--- src/rtl/core_pkg.sv ---
// Shared definitions for the multi-cycle core: phase encoding, NOP word and fetch FSM states.
package core_pkg;

  localparam logic [2:0] ST_FETCH  = 3'd0;
  localparam logic [2:0] ST_DECODE = 3'd1;
  localparam logic [2:0] ST_EXEC   = 3'd2;
  localparam logic [2:0] ST_MEM    = 3'd3;
  localparam logic [2:0] ST_WRITE  = 3'd4;

  // addi x0, x0, 0
  localparam logic [31:0] NOP_INSTR = 32'h0000_0013;

  typedef enum logic [1:0] {
    FS_IDLE = 2'd0,
    FS_REQ  = 2'd1,
    FS_WAIT = 2'd2
  } fetch_state_e;

endpackage

--- src/rtl/fetch_unit_if.sv ---
// Instruction-memory read channel: one-cycle request pulse, variable-latency valid/data return.
interface fetch_unit_if #(
  parameter int IMEM_AW = 16
);
  logic               imem_req;
  logic [IMEM_AW-1:0] imem_addr;
  logic               imem_valid;
  logic [31:0]        imem_rdata;

  modport master (
    output imem_req,
    output imem_addr,
    input  imem_valid,
    input  imem_rdata
  );

  modport slave (
    input  imem_req,
    input  imem_addr,
    output imem_valid,
    output imem_rdata
  );
endinterface

--- src/rtl/pc_reg.sv ---
// Program counter with once-per-WRITE commit, sticky misalign flag and, under
// FETCH_INSTRET_EN, a 64-bit retired-instruction counter.
module pc_reg #(
  parameter logic [31:0] RESET_PC = 32'h0000_0000
) (
  input  logic        clk,
  input  logic        rst,
  input  logic        commit,
  input  logic        branch_taken,
  input  logic [31:0] branch_target,
  output logic [31:0] pc,
  output logic [31:0] pc_plus4,
  output logic        misalign
`ifdef FETCH_INSTRET_EN
  ,
  output logic [63:0] instret
`endif
);

  assign pc_plus4 = pc + 32'd4;

  // Branch targets are word-aligned by dropping the low bits; the flag records that it happened.
  always_ff @(posedge clk) begin
    if (rst) begin
      pc       <= RESET_PC;
      misalign <= 1'b0;
    end else if (commit) begin
      if (branch_taken) begin
        pc <= {branch_target[31:2], 2'b00};
        if (branch_target[1:0] != 2'b00) misalign <= 1'b1;
      end else begin
        pc <= pc_plus4;
      end
    end
  end

`ifdef FETCH_INSTRET_EN
  always_ff @(posedge clk) begin
    if (rst) instret <= 64'd0;
    else if (commit) instret <= instret + 64'd1;
  end
`endif

endmodule

--- src/rtl/fetch_unit.sv ---
// Instruction-fetch stage: issues one imem request per FETCH phase and latches the returned word.
// Optional FETCH_INSTRET_EN adds the instret counter output.
module fetch_unit
  import core_pkg::*;
#(
  parameter logic [31:0] RESET_PC = 32'h0000_0000,
  parameter int          IMEM_AW  = 16
) (
  input  logic        clk,
  input  logic        rst,
  input  logic [2:0]  state,
  fetch_unit_if.master imem,
  output logic [31:0] instr_raw,
  output logic [31:0] pc,
  output logic [31:0] pc_plus4,
  output logic        fetch_done,
  input  logic        branch_taken,
  input  logic [31:0] branch_target,
  output logic        misalign
`ifdef FETCH_INSTRET_EN
  ,
  output logic [63:0] instret
`endif
);

  fetch_state_e fsm, fsm_nxt;
  logic [2:0]   prev_state;
  logic         fetch_start;
  logic         commit;
  logic         accept;
  logic         req;

  // Phase entry is edge-detected so long phases trigger exactly one action.
  assign fetch_start = (state == ST_FETCH) && (prev_state != ST_FETCH);
  assign commit      = (state == ST_WRITE) && (prev_state != ST_WRITE);
  assign accept      = (fsm == FS_WAIT) && (state == ST_FETCH) && imem.imem_valid;

  // pc cannot change during FETCH, so the address is naturally held across WAIT.
  assign imem.imem_addr = pc[IMEM_AW+1:2];
  assign imem.imem_req  = req;

  always_comb begin
    fsm_nxt = fsm;
    req     = 1'b0;
    case (fsm)
      FS_IDLE: if (fetch_start) fsm_nxt = FS_REQ;
      FS_REQ: begin
        req     = 1'b1;
        fsm_nxt = FS_WAIT;
      end
      // A controller abort wins over a coincident response.
      FS_WAIT: if (state != ST_FETCH || imem.imem_valid) fsm_nxt = FS_IDLE;
      default: fsm_nxt = FS_IDLE;
    endcase
  end

  always_ff @(posedge clk) begin
    if (rst) begin
      fsm        <= FS_IDLE;
      prev_state <= ST_WRITE;
      fetch_done <= 1'b0;
      instr_raw  <= NOP_INSTR;
    end else begin
      fsm        <= fsm_nxt;
      prev_state <= state;
      fetch_done <= accept;
      if (accept) instr_raw <= imem.imem_rdata;
    end
  end

  pc_reg #(
    .RESET_PC(RESET_PC)
  ) u_pc_reg (
    .clk          (clk),
    .rst          (rst),
    .commit       (commit),
    .branch_taken (branch_taken),
    .branch_target(branch_target),
    .pc           (pc),
    .pc_plus4     (pc_plus4),
    .misalign     (misalign)
`ifdef FETCH_INSTRET_EN
    ,
    .instret      (instret)
`endif
  );

endmodule
--- src/flat_wrapper.sv ---
// flat-port wrapper written by rule: the top's interface ports become plain ports
module fetch_unit_flat import core_pkg::*;
#(
  parameter logic [31:0] RESET_PC = 32'h0000_0000,
  parameter int          IMEM_AW  = 16
)
  (clk, rst, state, instr_raw, pc, pc_plus4, fetch_done, branch_taken, branch_target, misalign, imem_imem_req, imem_imem_addr, imem_imem_valid, imem_imem_rdata);
  fetch_unit_if #(.IMEM_AW(IMEM_AW)) imem_i ();
  input  logic clk;
  input  logic rst;
  input  logic [2:0] state;
  output logic [31:0] instr_raw;
  output logic [31:0] pc;
  output logic [31:0] pc_plus4;
  output logic fetch_done;
  input  logic branch_taken;
  input  logic [31:0] branch_target;
  output logic misalign;
  output wire logic [$bits(imem_i.imem_req)-1:0] imem_imem_req;
  output wire logic [$bits(imem_i.imem_addr)-1:0] imem_imem_addr;
  input wire logic [$bits(imem_i.imem_valid)-1:0] imem_imem_valid;
  input wire logic [$bits(imem_i.imem_rdata)-1:0] imem_imem_rdata;
  assign imem_imem_req = imem_i.imem_req;
  assign imem_imem_addr = imem_i.imem_addr;
  assign imem_i.imem_valid = imem_imem_valid;
  assign imem_i.imem_rdata = imem_imem_rdata;
  fetch_unit #(.RESET_PC(RESET_PC), .IMEM_AW(IMEM_AW)) u_core (.clk(clk), .rst(rst), .state(state), .imem(imem_i), .instr_raw(instr_raw), .pc(pc), .pc_plus4(pc_plus4), .fetch_done(fetch_done), .branch_taken(branch_taken), .branch_target(branch_target), .misalign(misalign));
endmodule
--- config.mk ---
export PLATFORM = asap7
export DESIGN_NAME = fetch_unit_flat
export DESIGN_NICKNAME = d
export VERILOG_FILES = /design/src/rtl/core_pkg.sv /design/src/rtl/fetch_unit_if.sv /design/src/rtl/pc_reg.sv /design/src/rtl/fetch_unit.sv /design/src/flat_wrapper.sv
export SDC_FILE = /design/constraint.sdc
export NUM_CORES = 1
export LEC_CHECK = 0
export ABC_CLOCK_PERIOD_IN_PS = 288
export BUFFER_PORTS_ARGS = -buffer_cell BUFx4_ASAP7_75t_R
export CAP_MARGIN = 30
export CORE_AREA = 0.8 0.8 11.8 12
export CORNER = BC
export DETAILED_ROUTE_END_ITERATION = 6
export DIE_AREA = 0 0 12.6 12.8
export GPL_TIMING_DRIVEN = 0
export PLACE_DENSITY = 0.87
export SYNTH_ARGS = -nofsm -noshare
export SYNTH_HDL_FRONTEND = slang
export SYNTH_SLANG_ARGS = --single-unit
--- constraint.sdc ---
# times in ps, capacitances in fF
create_clock -name clk -period 288 [get_ports clk]
set_clock_uncertainty 10 [all_clocks]
set_input_delay 43.2 -clock clk [delete_from_list [all_inputs] [get_ports clk]]
set_output_delay 43.2 -clock clk [all_outputs]
set_load 5 [all_outputs]
* After elaboration in Yosys (flattened, before gate mapping)
Index checks and enable logic that the tools add are counted.
** Storage, ports and cells
- ROM bits :: 0
- Bits in latches :: 0
- Output and inout bits :: 115
- Memory bits (writable) :: 0
- Register bits :: 71
- Memories kept :: 0
- Logic and storage cells :: 30
** Operators by class
- $lt $le $gt $ge :: 0
- Multiply operators :: 0
- Add/sub/neg operators :: 1
- Reduce and logical (&&, ||, !) cells :: 12
- Divide/modulo/power cells :: 0
- Bitwise gates (word level) :: 0
- Equal/unequal tests :: 6
- Shift-type cells :: 0
- Muxes and demuxes :: 5
** Operator list (number)
- 32-bit by 3-bit adder with 32-bit output (second input constant) :: 1
- 32-bit 2-to-1 mux :: 1
- 2-bit case mux with 3 select lines :: 1
- 3-bit nonzero test :: 2
- 1-bit logical AND :: 4
- 2-bit 2-to-1 mux :: 2
- 3-bit equality test (second input constant) :: 1
- 3-bit zero test :: 1
- 3-bit inequality test (second input constant) :: 1
- 3-bit AND reduction :: 1
- 2-bit by 1-bit equality test with 1-bit output (second input constant) :: 1
- 2-bit equality test (second input constant) :: 1
- 2-bit zero test :: 1
- 2-bit by 1-bit inequality test with 1-bit output (second input constant) :: 1
- 2-bit inequality test (second input constant) :: 1
- 2-bit AND reduction :: 1
- 2-bit nonzero test :: 1
- 1-bit logical OR :: 1
- 1-bit 2-to-1 mux :: 1

* Depth between registers and ports, before layout
Gate-level depths: netlist of run 1.
- Word-level depth :: 4
- Depth in mapped cells :: 7
- Gate-level depth less buffers :: 5

* Modules after synthesis
From an unflattened synthesis of run 1, not the netlist that was laid out.
** Unflattened totals
- Cells, all modules :: 473
- Area, all modules :: 57.897 um2
** Modules (own cells, without submodules)
- pc_reg :: sequential area each 9.040 um2, cells an instance 286, area an instance 34.759 um2, times used 1
- fetch_unit :: sequential area each 11.081 um2, cells an instance 187, area an instance 23.138 um2, times used 1

* Least setup slack after synthesis of run 1
OpenSTA, ideal clock, no wires.
- Path type :: reg-to-output
- Start :: register u_core.u_pc_reg.pc[2]
- End :: output pc_plus4[21]
- Stages on the path, launching flop included :: 6
- Required time :: 234.8 ps
- Arrival :: 209.1 ps
- Slack :: 25.7 ps
- Cells stage by stage :: DFFHQNx1 -> OR4x1 -> OR4x1 -> BUFx6f -> OR4x2 -> XNOR2x2
** On the way
- Cells in the longest elaborated chain, start to end :: 1
** Ends and longest elaborated chain
- start, declared :: RTL line pc_reg.sv:11 : output logic [31:0] pc,
- start signal, assigned :: RTL line pc_reg.sv:29 : pc <= {branch_target[31:2], 2'b00};
- start signal, assigned :: RTL line pc_reg.sv:32 : pc <= pc_plus4;
- 32-bit by 3-bit adder with 32-bit output :: RTL line pc_reg.sv:20 : assign pc_plus4 = pc + 32'd4;
- end, declared :: RTL line flat_wrapper.sv:14 : output logic [31:0] pc_plus4;
No other way between the ends.

* Worst setup path after layout of run 1
- Start :: register u_core.u_pc_reg.pc[4]
- End :: output pc_plus4[25]
Same word-level chain as after synthesis.

==> results of run 1 <==
==> cell usage after synthesis, drive strengths merged (3+ instances only) <==
master / n
NOR2: 20
AND4: 8
AND3: 5
AOI21: 11
OR4: 22
AO21: 30
INV: 76
AO32: 3
NOR3: 5
OAI21: 6
AND2: 14
OR2: 19
XNOR2: 12
OA21: 22
DFFHQN: 69
BUF: 51
NAND2: 41
AOI221: 5
OA211: 42
AOI211: 3
OR3: 21
==> power breakdown <==
group          leakage (nW)  internal [mW]  switching [mW]
Clock                  1.82          0.186           0.132
Combinational          54.6         0.0875          0.0780
Sequential             11.6          0.369         0.00577
Total                  68.0          0.643           0.216
==> logic make-up (layout without fill, tap and decap cells) <==
kind of cell	count (synthesis)	in the layout	synth area share, %
other cells	1	4	0.07439
compound gates	126	126	24.47
flops	69	69	34.22
buf+inv	127	372	12.10
simple gates	160	160	25.59
xor+xnor	13	13	3.546
==> per-layer routing <==
layer / up-vias / GRT usage, % / wire length, um
M1: 2137 / - / -
M2: 2837 / 26.52 / 583
M3: 558 / 26.74 / 857
M4: 126 / 4.982 / 252
M5: 0 / 3.989 / 78
M6: 0 / 0 / 0
M7: - / 0 / 0
==> area by class of cell <==
cell class / count / area share [%]
multi-input combinational: 299 / 36.51
timing repair buffer: 230 / 27.02
sequential: 69 / 23.00
buffer: 50 / 4.321
inverter: 76 / 3.791
tap: 82 / 2.715
clock buffer: 15 / 2.368
tie: 4 / 0.1987
clock inverter: 1 / 0.08278
==> layout by cell type, fill, tap and decap left out, types with 6 or more instances in the layout <==
cell type / synthesis / layout
AND2x2: 14 / 12
AND4x1: 8 / 8
AO21x1: 30 / 30
AOI21x1: 11 / 11
BUFx2: 50 / 49
BUFx3: 0 / 42
BUFx4: 0 / 173
BUFx4f: 0 / 7
BUFx6f: 1 / 21
DFFHQNx1: 69 / 60
DFFHQNx2: 0 / 9
INVx1: 76 / 75
NAND2x1: 41 / 41
NOR2x1: 20 / 15
OA211x2: 42 / 42
OA21x2: 22 / 22
OAI21x1: 6 / 6
OR2x2: 19 / 19
OR3x1: 21 / 19
OR4x1: 21 / 17
XNOR2x2: 12 / 12
==> repair_timing <==
| action | 4_1_cts | 5_1_grt |
|---|---|---|
| endpoints found under the setup margin | 22 | 18 |
| gates resized for setup | 48 | 20 |
| pin swaps | 19 | 18 |
| setup buffers | 36 | 13 |
==> final timing paths <==
path / start / end / slack, ps / cells after the start
hold reg to reg: u_core.u_pc_reg.misalign / u_core.u_pc_reg.misalign / 37 / 2
setup reg to reg: u_core.u_pc_reg.pc[4] / u_core.u_pc_reg.pc[30] / 52 / 7
setup / recovery: u_core.u_pc_reg.pc[4] / pc_plus4[25] / -11 / 6
hold / removal: state[0] / u_core.prev_state[0] / 6 / 2
==> worst max-delay path, cell delays in order, from the launching register on <==
cell	delay, ps
DFFHQNx1	43
OR4x2	42
OR4x1	37
BUFx4f	21
NOR3x1	11
OA22x2	20
BUFx4	21
==> stage by stage <==
step / std cells / TNS [ps]
after floorplan: 499 / 0
after global placement: 762 / 0
after detailed placement: 762 / 0
after CTS: 814 / -55.39
after global routing: 826 / -108.5
final: 826 / -45.29
==> flow_summary.json, run 1 <==
{
  "status": "complete, but fails checks",
  "violations": "setup timing",
  "holdWs_ps": 5.730,
  "ys_ff_latch": 69,
  "worst_slew_pin_slew_ps": 48.42,
  "clock-sinks": 69,
  "synth-main-ff-cell": "DFFHQNx1",
  "die_area_um2": 161.3,
  "ios": 186,
  "post-route-min-period_ps": 299.1,
  "largest_register_ffs": 32,
  "cts_tree": "done",
  "grt-ovfl-total": 0,
  "postRouteAntennaNets": 0,
  "grt_pass1_wl_mm": 2.673,
  "post_dp_cell_area_um2": 79.80,
  "core.rowCount": 41,
  "syn_area_per_cell_um2": 0.1186,
  "fin_ws_ps": -11.07,
  "drv_slew": 0,
  "io_buffers": 181,
  "synth_top_cells_by_area": "DFFHQNx1 34%, OA211x2 8.3%, BUFx2 6.2%",
  "drive_gt1_share_pct": 58.06,
  "hold_path_class": "primary input to flip-flop",
  "root_buffer": "BUFx4",
  "min_period_over_period_pct": 103.8,
  "gp_routability_congestion": 0.5840,
  "fin_util_pct": 72.57,
  "place_ws_ps": 13.80,
  "wirelength_mm": 1.771,
  "path_clk_slew_ps": 17,
  "finalPower_mw": 0.8584,
  "cap_viol_max_count": 0,
  "cts-buffers-inserted": 9,
  "hold_viol": 0,
  "grt_pass1_vias": 5353,
  "critical_path_class": "flip-flop to output port",
  "die_h_um": 12.80,
  "num_antenna_cells": 0,
  "syn_to_final_growth_pct": 49.76,
  "synth_cell_types": 32,
  "endpoint_kind": "output port",
  "die_w_um": 12.60,
  "critical_path_arrival_ps": 246,
  "register_area_um2": 20.25,
  "nFillCells": 553,
  "crit_fanout": 5,
  "clockBufferDepth": 2,
  "cts_hold_buf": 0,
  "seq_area_frac_synth_pct": 34.22,
  "start_util_pct": 48.46,
  "synthCells": 496,
  "worst_slew_margin_rel_pct": 84.87,
  "via_per_inst": 6.850,
  "drc_errors": 0,
  "drt_iter0_markers": 114,
  "grt.total_usage_pct": 12.78,
  "core_um2": 121.3,
  "power_density_mw_per_mm2": 9747,
  "cp_data_required_time_ps": 235,
  "yosysTopAreaCell": "DFFHQNx1",
  "drt-wirelength-per-cell_um": 2.144,
  "final_net_count": 810,
  "hpwl_mm": 1.262,
  "fin_area_um2": 88.06,
  "syn_area_um2": 58.80,
  "critPathLaunchType": "flip-flop",
  "vias": 5658,
  "first_pass_iters": 4,
  "vdd_drop_max_mv": 5.549,
  "synth.yosys.warnings": 1,
  "h-tree-depth": 3,
  "multi_input_area_um2": 32.15,
  "grt_max_degree": 12,
  "clk_latency_ps": 47,
  "synthArstFlopShare_pct": 0,
  "max_freq_mhz": 3344,
  "power_leakage_nw": 68.04,
  "rsz0062_at_grt": "yes",
  "setup_viol": 10,
  "synth_top_area_share_pct": 34.22
}
(Power assumes the default switching activity.)
==> run 2: changes to the inputs <==
Settings changed: CORE_AREA 0.8 0.8 11.8 12 to 1 1 12 12.2, DIE_AREA 0 0 12.6 12.8 to 0 0 13 13.2.
==> flow_summary.json, run 2 (same netlist as run 1, synthesis figures left out) <==
{
  "power_leakage_nw": 68.43,
  "status": "complete, but fails checks",
  "post-route-min-period_ps": 301.9,
  "setup_viol": 11,
  "worstHoldStart": "state[1]",
  "hold_viol": 0,
  "drv_slew": 0,
  "r2r_slack_ps": 49,
  "first_pass_iters": 3,
  "multi_input_area_um2": 32.13,
  "worst_slew_pin_slew_ps": 47.10,
  "wl_m3_um": 937,
  "die_area_um2": 171.6,
  "via_per_inst": 6.971,
  "gp_routability_congestion": 0.5564,
  "share_comb_of_total_power_pct": 20.2,
  "core.rowCount": 41,
  "hold_depth": 2,
  "regToRegStartpoint": "u_core.u_pc_reg.pc[12]",
  "cap_viol_max_count": 0,
  "drc_errors": 0,
  "finalPower_mw": 0.8319,
  "rsz0062_at_grt": "yes",
  "fin_util_pct": 72.63,
  "worst_slew_margin_rel_pct": 85.28,
  "postRouteAntennaNets": 0,
  "r2r_end": "u_core.u_pc_reg.pc[21]",
  "register_area_um2": 20.25,
  "post_dp_cell_area_um2": 79.80,
  "hpwl_mm": 1.285,
  "grt-ovfl-total": 0,
  "grt_max_degree": 13,
  "num_antenna_cells": 0,
  "setup-tns-final_ps": -63.31,
  "largest_register_ffs": 32,
  "critical_path_class": "flip-flop to output port",
  "clockBufferDepth": 2,
  "cts_hold_buf": 0,
  "critPathLaunchType": "flip-flop",
  "ios": 186,
  "hold_path_class": "primary input to flip-flop",
  "root_buffer": "BUFx4",
  "violations": "setup timing",
  "holdPathEnd": "u_core.prev_state[1]",
  "path_clk_slew_ps": 19,
  "vias": 5772,
  "clk_latency_ps": 48,
  "worstRegToRegCells": 8,
  "die_w_um": 13,
  "grt.total_usage_pct": 12.36,
  "vdd_drop_max_mv": 5.473,
  "crit_fanout": 4,
  "start_util_pct": 48.46,
  "layout_commonest_cell": "BUFx4",
  "endpoint_kind": "output port",
  "grt_pass1_vias": 5585,
  "power_density_mw_per_mm2": 9438,
  "final_net_count": 812,
  "fin_area_um2": 88.14,
  "max_freq_mhz": 3312,
  "grt_pass1_wl_mm": 2.729,
  "drt-wirelength-per-cell_um": 2.217,
  "clock-sinks": 69,
  "clkPwrFrac_pct": 34.8,
  "cts-buffers-inserted": 9,
  "wirelength_mm": 1.836,
  "nFillCells": 548,
  "seq_power_share_pct": 45.0,
  "wl_m2_um": 570,
  "min_period_over_period_pct": 104.8,
  "h-tree-depth": 3,
  "die_h_um": 13.20,
  "layout_common_cells": "170 x BUFx4, 75 x INVx1, 60 x DFFHQNx1",
  "wl_m4_um": 251,
  "cts_tree": "done",
  "critical_path_arrival_ps": 249,
  "core_um2": 121.3,
  "switching_share_pct": 27.52,
  "drt_iter0_markers": 53,
  "drive_gt1_share_pct": 58.04,
  "io_buffers": 181,
  "switching_power_mw": 0.2289,
  "syn_to_final_growth_pct": 49.89,
  "p_int_mw": 0.6029,
  "cp_data_required_time_ps": 235,
  "fin_ws_ps": -13.94
}
run 2: critical path, cell delays in order (launching register included):
cell      delay (ps)
DFFHQNx1          40
BUFx3             17
OR4x1             30
OR4x1             37
OR4x2             36
XNOR2x2           24
BUFx6f            14
run 2: stage by stage:
step                hold slack (ps)  worst slack (ps)  cells
floorplan                     35.37             25.74    499
global placement              36.58             13.39    762
detailed placement            36.42             12.29    762
CTS                           4.939            -15.47    815
global route                  2.856            -18.16    828
finish                        5.557            -13.94    828
run 2: timing repair:
action,4_1_cts,5_1_grt
pin swaps,22,16
setup buffers,37,16
resized for setup,56,19
setup endpoints to repair,22,22
run 2: worst max-delay path by stage:
stage | from | end | slack, ps | cells after the start
after floorplan | u_core.u_pc_reg.pc[2] | pc_plus4[21] | 26 | 5
after global routing | u_core.u_pc_reg.pc[12] | pc_plus4[21] | -18 | 6
after detailed placement | u_core.u_pc_reg.pc[2] | pc_plus4[21] | 12 | 6
after CTS | u_core.u_pc_reg.pc[2] | pc_plus4[21] | -15 | 6
final | u_core.u_pc_reg.pc[12] | pc_plus4[21] | -14 | 6
after global placement | u_core.u_pc_reg.pc[9] | pc_plus4[21] | 13 | 6
run 2: power by group through the flow:
stage	Clock (mW)	Sequential [mW]	Combinational, mW
floorplan	0	0.389	0.0834
global placement	0	0.390	0.151
detailed placement	0	0.390	0.151
CTS	0.288	0.375	0.164
global route	0.301	0.374	0.172
finish	0.289	0.374	0.168
run 2: per-layer routing:
metal,share of wire (%),track usage [%],vias up
M4,14,4.481,128
M1,-,-,2141
M7,0,0,-
M5,4.2,3.560,0
M6,0,0,0
M2,31,24.93,2957
M3,51,26.91,546
run 2: layout make-up:
class	instances	share of cell area [%]
Multi-Input combinational cell	299	36.46
Tie cell	4	0.1985
Sequential cell	69	22.98
Inverter	76	3.821
Timing Repair Buffer	232	27.34
Buffer	50	4.318
Clock buffer	12	1.803
Clock inverter	4	0.3639
Tap cell	82	2.713
==> run 3: changes to the inputs <==
Settings changed: ABC_AREA set to 1, ABC_CLOCK_PERIOD_IN_PS 288 to 360, PLACE_DENSITY 0.87 to 0.92.
Clock period 288 ps to 360 ps, I/O delays scaled along.
==> flow_summary.json, run 3 <==
{
  "grt-ovfl-total": 0,
  "core.rowCount": 41,
  "fin_util_pct": 72.59,
  "syn_to_final_growth_pct": 36.70,
  "wirelength_mm": 1.569,
  "worst_slew_margin_rel_pct": 82.12,
  "synth.yosys.warnings": 1,
  "rsz0062_at_grt": "no",
  "nFillCells": 594,
  "path_clk_slew_ps": 17,
  "syn_area_per_cell_um2": 0.1167,
  "vias": 5170,
  "grt.total_usage_pct": 11.35,
  "post-route-min-period_ps": 326.6,
  "power_leakage_nw": 58.32,
  "min_period_over_period_pct": 90.73,
  "io_buffers": 180,
  "clock-sinks": 69,
  "max_freq_mhz": 3062,
  "ios": 186,
  "synth_top_area_share_pct": 31.22,
  "yosysTopAreaCell": "DFFHQNx1",
  "cts-buffers-inserted": 9,
  "cts.repair.resized": 0,
  "drt-wirelength-per-cell_um": 1.884,
  "synth-main-ff-cell": "DFFHQNx1",
  "critical_path_arrival_ps": 263,
  "core_um2": 121.3,
  "drc_errors": 0,
  "synthArstFlopShare_pct": 0,
  "drv_slew": 0,
  "wl_m4_um": 237,
  "grt_pass1_vias": 5254,
  "synthCells": 552,
  "worst_slew_pin_slew_ps": 57.21,
  "hold_viol": 0,
  "cts_hold_buf": 0,
  "status": "finished, final reports clean",
  "synth_cell_types": 26,
  "critPathLaunchType": "flip-flop",
  "cap_viol_max_count": 0,
  "synth_most_common_cell": "INVx1",
  "seq_area_frac_synth_pct": 31.22,
  "first_pass_iters": 4,
  "hpwl_mm": 1.324,
  "h-tree-depth": 3,
  "drt_iter0_markers": 76,
  "postRouteAntennaNets": 0,
  "wl_m3_um": 768,
  "cts_tree": "done",
  "final_net_count": 817,
  "clk_latency_ps": 48,
  "layout_commonest_cell": "BUFx4",
  "hold_path_class": "primary input to flip-flop",
  "layout_common_cells": "189 x BUFx4, 85 x INVx1, 75 x AOI21x1",
  "gp_routability_congestion": 0.5864,
  "endpoint_kind": "output port",
  "syn_area_um2": 64.44,
  "critical_path_class": "flip-flop to output port",
  "synth_top_cells_by_area": "DFFHQNx1 31%, AOI21x1 14%, NAND2x1 7.6%",
  "grt_pass1_wl_mm": 2.490,
  "largest_register_ffs": 32,
  "setup_viol": 0,
  "highest_layer": "M5",
  "die_area_um2": 171.6,
  "post-cts-setup-buffers": 0,
  "die_h_um": 13.20,
  "cp_data_required_time_ps": 296,
  "yosys-top-cells-count": "85 x INVx1, 75 x AOI21x1, 69 x DFFHQNx1, 56 x NAND2x1, 46 x NOR2x1",
  "num_antenna_cells": 0,
  "setup-tns-final_ps": 0,
  "grt_max_degree": 13,
  "vdd_drop_max_mv": 5.528,
  "clockBufferDepth": 2,
  "crit_fanout": 5,
  "drive_gt1_share_pct": 45.27,
  "ys_ff_latch": 69,
  "via_per_inst": 6.206,
  "die_w_um": 13,
  "wl_m2_um": 490,
  "power_density_mw_per_mm2": 8702,
  "multi_input_area_um2": 36.81,
  "root_buffer": "BUFx4",
  "register_area_um2": 20.12,
  "start_util_pct": 53.11
}
==> run 3: cell families (layout without fill, tap and decap cells) <==
kind of cell	count (synthesis)	count (layout)	synth area share (%)
AO/OA/AOI/OAI	174	174	29.23
AND/OR/NAND/NOR	157	157	23.87
buffers and inverters	135	331	11.58
flip-flops	69	69	31.22
XOR/XNOR	16	16	4.027
other	1	4	0.06787
==> run 3: stage by stage <==
stage	setup slack (ps)	cells	instance area, um2	hold WS (ps)	power (mW)
after CTS	34.06	833	88.09	13.36	0.7679
after global placement	87.94	817	85.34	34.73	0.4602
after detailed placement	86.38	817	85.34	35.04	0.4618
after global routing	23.21	833	88.09	10.08	0.7817
after floorplan	96.63	555	64.57	36.05	0.4003
final	33.39	833	88.09	13.58	0.7666
==> run 3: worst paths after layout <==
kind	from	endpoint	slack, ps	depth (start not counted)
hold / removal	state[1]	u_core.prev_state[1]	14	2
hold reg to reg	u_core.instr_raw[4]	u_core.instr_raw[4]	35	2
setup reg to reg	u_core.u_pc_reg.pc[2]	u_core.u_pc_reg.pc[20]	146	8
setup / recovery	u_core.u_pc_reg.pc[2]	pc_plus4[24]	33	8
==> run 3: area by class of cell <==
class | instances | share of cell area, %
multi-input combinational | 347 | 41.79
sequential | 69 | 22.84
timing repair buffer | 180 | 20.85
inverter | 86 | 4.287
buffer | 49 | 4.187
clock buffer | 15 | 3.012
tap | 82 | 2.714
tie | 4 | 0.1986
clock inverter | 1 | 0.1159
==> run 3: worst max-delay path, cell delays in order, from the launching register on <==
cell	delay (ps)
DFFHQNx1	54
NOR2x2	23
NAND2x1	20
NOR2x2	19
NAND2x1	22
INVx1	18
NAND2x1	16
AND2x2	18
BUFx4	20
==> run 3: metal layers <==
metal	GRT usage [%]	vias to the layer above
M1	-	2103
M2	20.91	2622
M3	23.32	349
M4	7.524	96
M5	3.890	0
M6	0	0
M7	0	-
==> run 3: where the power goes <==
part | switching (mW) | internal [mW]
clock | 0.115 | 0.201
sequential | 0.00911 | 0.297
combinational | 0.0728 | 0.0717
total | 0.197 | 0.569
